### src/rtl/writeback_regfile.sv
// Y86-64 write-back stage: 15-entry program register file with two decode read
// ports, architectural status, sticky halt latch and retired-instruction counter.
module writeback_regfile #(
  parameter int DATA_W = 64,
  parameter int ADDR_W = 64,
  parameter int STAT_W = 3,
  parameter int CNT_W  = 64
) (
  input  logic              clk_i,
  input  logic              rst_n_i,
  input  logic [STAT_W-1:0] W_stat_i,
  input  logic [ADDR_W-1:0] W_pc_i,
  input  logic [3:0]        W_icode_i,
  input  logic [DATA_W-1:0] W_valE_i,
  input  logic [DATA_W-1:0] W_valM_i,
  input  logic [3:0]        W_dstE_i,
  input  logic [3:0]        W_dstM_i,
  input  logic [3:0]        d_srcA_i,
  input  logic [3:0]        d_srcB_i,
  output logic [DATA_W-1:0] d_rvalA_o,
  output logic [DATA_W-1:0] d_rvalB_o,
  output logic [STAT_W-1:0] Stat_o,
  output logic              cpu_halt_o,
  output logic [ADDR_W-1:0] halt_pc_o,
  output logic [STAT_W-1:0] halt_stat_o,
  output logic [CNT_W-1:0]  retired_o
);

  localparam logic [STAT_W-1:0] STAT_BUB = STAT_W'(0);
  localparam logic [STAT_W-1:0] STAT_AOK = STAT_W'(1);
  localparam logic [STAT_W-1:0] STAT_HLT = STAT_W'(2);
  localparam logic [STAT_W-1:0] STAT_ADR = STAT_W'(3);
  localparam logic [STAT_W-1:0] STAT_INS = STAT_W'(4);
  localparam logic [3:0]        NREG     = 4'hF;

  logic [DATA_W-1:0] regs_reg [15];
  logic              halt_reg;
  logic [ADDR_W-1:0] halt_pc_reg;
  logic [STAT_W-1:0] halt_stat_reg;
  logic [CNT_W-1:0]  retired_reg;

  logic we_ok;
  logic is_exc;
  logic [3:0] unused_icode;

  // icode is carried for trace only and never influences state
  assign unused_icode = W_icode_i;

  assign we_ok  = !halt_reg && (W_stat_i == STAT_BUB || W_stat_i == STAT_AOK);
  assign is_exc = (W_stat_i == STAT_HLT) || (W_stat_i == STAT_ADR) ||
                  (W_stat_i == STAT_INS);

  // Flop-based storage so every register clears on reset; port M has priority.
  generate
    for (genvar gi = 0; gi < 15; gi++) begin : g_reg
      always_ff @(posedge clk_i or negedge rst_n_i) begin
        if (!rst_n_i) begin
          regs_reg[gi] <= '0;
        end else if (we_ok && W_dstM_i == 4'(gi)) begin
          regs_reg[gi] <= W_valM_i;
        end else if (we_ok && W_dstE_i == 4'(gi)) begin
          regs_reg[gi] <= W_valE_i;
        end
      end
    end
  endgenerate

  always_ff @(posedge clk_i or negedge rst_n_i) begin
    if (!rst_n_i) begin
      halt_reg      <= 1'b0;
      halt_pc_reg   <= '0;
      halt_stat_reg <= '0;
      retired_reg   <= '0;
    end else if (!halt_reg) begin
      if (is_exc) begin
        halt_reg      <= 1'b1;
        halt_pc_reg   <= W_pc_i;
        halt_stat_reg <= W_stat_i;
      end
      if (W_stat_i == STAT_AOK) begin
        retired_reg <= retired_reg + CNT_W'(1);
      end
    end
  end

  // No write-to-read bypass: decode forwards from W itself.
  assign d_rvalA_o = (d_srcA_i == NREG) ? '0 : regs_reg[d_srcA_i];
  assign d_rvalB_o = (d_srcB_i == NREG) ? '0 : regs_reg[d_srcB_i];

  assign Stat_o      = (W_stat_i == STAT_BUB) ? STAT_AOK : W_stat_i;
  assign cpu_halt_o  = halt_reg;
  assign halt_pc_o   = halt_pc_reg;
  assign halt_stat_o = halt_stat_reg;
  assign retired_o   = retired_reg;

endmodule

### config.mk
export PLATFORM = asap7
export DESIGN_NAME = writeback_regfile
export DESIGN_NICKNAME = d
export VERILOG_FILES = /design/src/rtl/writeback_regfile.sv
export SDC_FILE = /design/constraint.sdc
export NUM_CORES = 2
export LEC_CHECK = 0
export BUFFER_PORTS_ARGS = -buffer_cell BUFx4_ASAP7_75t_R
export CORE_MARGIN = 2
export CORE_UTILIZATION = 35
export CORNER = BC
export CTS_CLUSTER_SIZE = 24
export DETAILED_ROUTE_END_ITERATION = 8
export PLACE_DENSITY = 0.62
export SLEW_MARGIN = 25
export SYNTH_ARGS = -nofsm -noshare
export SYNTH_HDL_FRONTEND = slang
export SYNTH_SLANG_ARGS = --single-unit
### constraint.sdc
# times in ps, capacitances in fF
create_clock -name clk_i -period 260 [get_ports clk_i]
set_input_delay 26 -clock clk_i [delete_from_list [all_inputs] [get_ports clk_i]]
set_output_delay 26 -clock clk_i [all_outputs]
set_load 2 [all_outputs]
==> reports/metrics.cfg <==
[status]
outcome=complete, but fails checks
failed_checks=negative setup slack

[critical_path]
cp-start-kind=register
crit_path_cell_trace=NAND2x1 > OA211x2 > OR3x1 > OA211x2 > AO21x2 > BUFx6f
critical_path_class=reg2out
cp_data_required_time_ps=234
critical_path.max_stage_delay_ps=53
crit_arrival_ps=275
cp_max_fo=3
cp_common_cell=OA211x2
end_kind=output pin
crit_family=compound AO/OA/AOI/OAI gates
slowest_stage=DFFASRHQNx1
critPathBufInv=1

[die]
num_rows=208
io_pins=480
die_h_um=60.45
coreArea_um2=3166
dieArea_um2=3654
die_w_um=60.45
start_util=0.3523

[route]
drc_errors=0
wl_um=47430
avgRoutedWirePerCell_um=3.938
antenna_left=0
num_vias=110600
routed_via_density=9.183
drt_pass1_iterations=5
drt_iter0_markers=3501

[timing]
max_freq_mhz=3326
worst_slew_pin_slew_ps=227.0
tns_ps=-5073
slew_headroom=0.2906
hold_viol=0
setup_slack_ps=-40.64
slew_viol_final=0
setup_viol=365
finalCritPeriodShare=1.156
rsz0062_at_grt=true
period_minus_slack_ps=300.6
clock_skew_ps=9.554

[synthesis]
avgSynthCellArea_um2=0.1279
synth_ff_type=DFFASRHQNx1
synthTopCellsByArea=DFFASRHQNx1 37%, OA211x2 17%, NAND2x1 13%, OR4x1 8.2%, BUFx2 6.3%
yosysSeqAreaShare=0.3711
synthCells=8723
synth_area_leader_cell=DFFASRHQNx1
synth.cell_area_um2=1115
yosys.cell_types.count=33
synthDominantCellAreaShare=0.3711
synthArstFlopShare=1.000
yosys_register_bits=1092
yosys_warnings=1

[pwr]
internal_power_mw=10.72
netSwitchingPower_mw=4.378
seqPwrFrac=0.346
pwr-share-comb=0.209
leakagePower_nw=937.0
ir_drop_mv=7.794
switching_share=0.2899
fin_total_pwr_mw=15.10
clockPowerShare=0.444
power.density_nw_per_um2=10820

[clock_tree]
cts_made_buffers=70
cts_buffer_depth=4
htree_levels=3
clk_pin_slew_worst_paths_ps=16
cts_root_buffer=BUFx16f
cts_tree=done
worstSkewPairLatency_ps=96
cts.sinks=1092

[finish]
largest_reg_flops=960
synthToLayoutAreaGrowth_pct=25.10
final_nets=11590
mostFrequentLayoutCells=1669 x OA211x2, 1602 x NAND2x1, 1092 x DFFASRHQNx1, 1092 x TIEHIx1, 1034 x BUFx2
layout-drive-gt1-share=0.4313
layout_commonest_cell=OA211x2
antenna_cells=0

[grt]
grt_use_m2=0.3084
grt_max_degree=81
gr-usage-m3=0.2994
grt_busiest_layer=M2
grt_pass1_wl_um=63810
grtUsagem4=0.05698
grt_overflow=0
first_global_vias=92050
grt_usage=0.1449

[hold_path]
hold_class=in2reg

[placement]
gp_congestion=0.6230
dp_hpwl_um=30680
io_buffers=475

[job]
drv_cap=0

## Yosys cell counts (all sizes together) (2+ instances only)
cell / n
OR3: 302
OA21: 313
AOI22: 8
AO32: 10
BUF: 1028
OR2: 13
AND2: 27
DFFASRHQN: 1092
AND5: 2
XNOR2: 63
AND3: 50
AO222: 70
NOR3: 3
OR5: 24
AO21: 520
NOR2: 150
OA211: 1669
OR4: 904
AO22: 12
AO221: 32
AND4: 10
INV: 781
NAND2: 1637
## cell families (layout without fill, tap and decap cells)
| kind of cell | Yosys count | count (layout) | synth area share |
|---|---|---|---|
| flip-flops | 1092 | 1092 | 0.3711 |
| AND/OR/NAND/NOR | 3122 | 3122 | 0.2579 |
| other | 1 | 1092 | 0.00003922 |
| AO/OA/AOI/OAI | 2636 | 2636 | 0.2628 |
| buffers and inverters | 1809 | 3412 | 0.09885 |
| XOR/XNOR | 63 | 63 | 0.009216 |
## worst register-to-register path, delay by kind of cell (launching register included)
family                 cells  stage delay, ps
AOI/OAI and AO/OA          2              43
buffers and inverters      5             107
DFF                        1              50
and+or+nand+nor            2              56
## path summary, 6_finish.rpt
| path | startpoint | to | slack (ps) | cells after the start |
|---|---|---|---|---|
| worst min register to register | retired_o[59]$_DFFE_PN0P_ | retired_o[59]$_DFFE_PN0P_ | 46 | 2 |
| max in group asynchronous | rst_n_i | regs_reg[796]$_DFFE_PN0P_ | 86 | 9 |
| worst max register to register | cpu_halt_o$_DFF_PN0_ | regs_reg[496]$_DFFE_PN0P_ | -16 | 9 |
| worst min-delay path | W_valM_i[21] | regs_reg[597]$_DFFE_PN0P_ | 18 | 6 |
| worst max-delay path | regs_reg[885]$_DFFE_PN0P_ | d_rvalA_o[53] | -41 | 6 |
| min in group asynchronous | rst_n_i | regs_reg[205]$_DFFE_PN0P_ | 32 | 7 |
## metrics by stage
stage          std cells  cell area [um^2]  hold slack [ps]  worst slack [ps]    util
2_1_floorplan       9814              1163            9.097             27.92       -
3_3_place_gp       10620              1242            34.03            -4.393  0.3923
3_5_place_dp       10620              1242            34.07            -5.884  0.3923
4_1_cts            11900              1370         0.006065            -59.27  0.4328
5_1_grt            12040              1395            10.65            -50.08  0.4407
6_report           12040              1395            17.51            -40.64  0.4407
## area by class of cell
| type | count | area, um^2 |
|---|---|---|
| Clock inverter | 19 | 2.522 |
| Tie cell | 1092 | 47.76 |
| Sequential cell | 1092 | 414.0 |
| Clock buffer | 101 | 35.41 |
| Tap cell | 626 | 18.25 |
| Inverter | 781 | 34.39 |
| Multi-Input combinational cell | 5821 | 595.0 |
| Fill cell | 15230 | 1771 |
| Timing Repair Buffer | 2511 | 248.0 |
## power groups by stage
stage                     registers [mW]  clock network, mW  logic, mW
final                               5.23               6.71       3.16
after global routing                5.23               6.87       3.25
after CTS                           5.23               6.68       3.09
after detailed placement            5.36                  0       2.70
after global placement              5.36                  0       2.69
after floorplan                     5.35                  0       1.74
## what timing repair did
item,4_1_cts,5_1_grt
endpoints found under the setup margin,139,288
cloned,0,33
hold buffers,1046,0
hold endpoints to repair,2010,0
pin swaps,359,226
setup buffers,106,139
resized for setup,255,209
## routing by layer
| metal | share of wire | wire length [um] | vias up |
|---|---|---|---|
| M7 | 0.00059 | 28 | - |
| M2 | 0.29 | 13720 | 61030 |
| M4 | 0.18 | 8432 | 1469 |
| M1 | - | - | 35470 |
| M3 | 0.49 | 23010 | 12570 |
| M6 | 0.0011 | 50 | 12 |
| M5 | 0.046 | 2182 | 49 |
(Power assumes the default switching activity.)
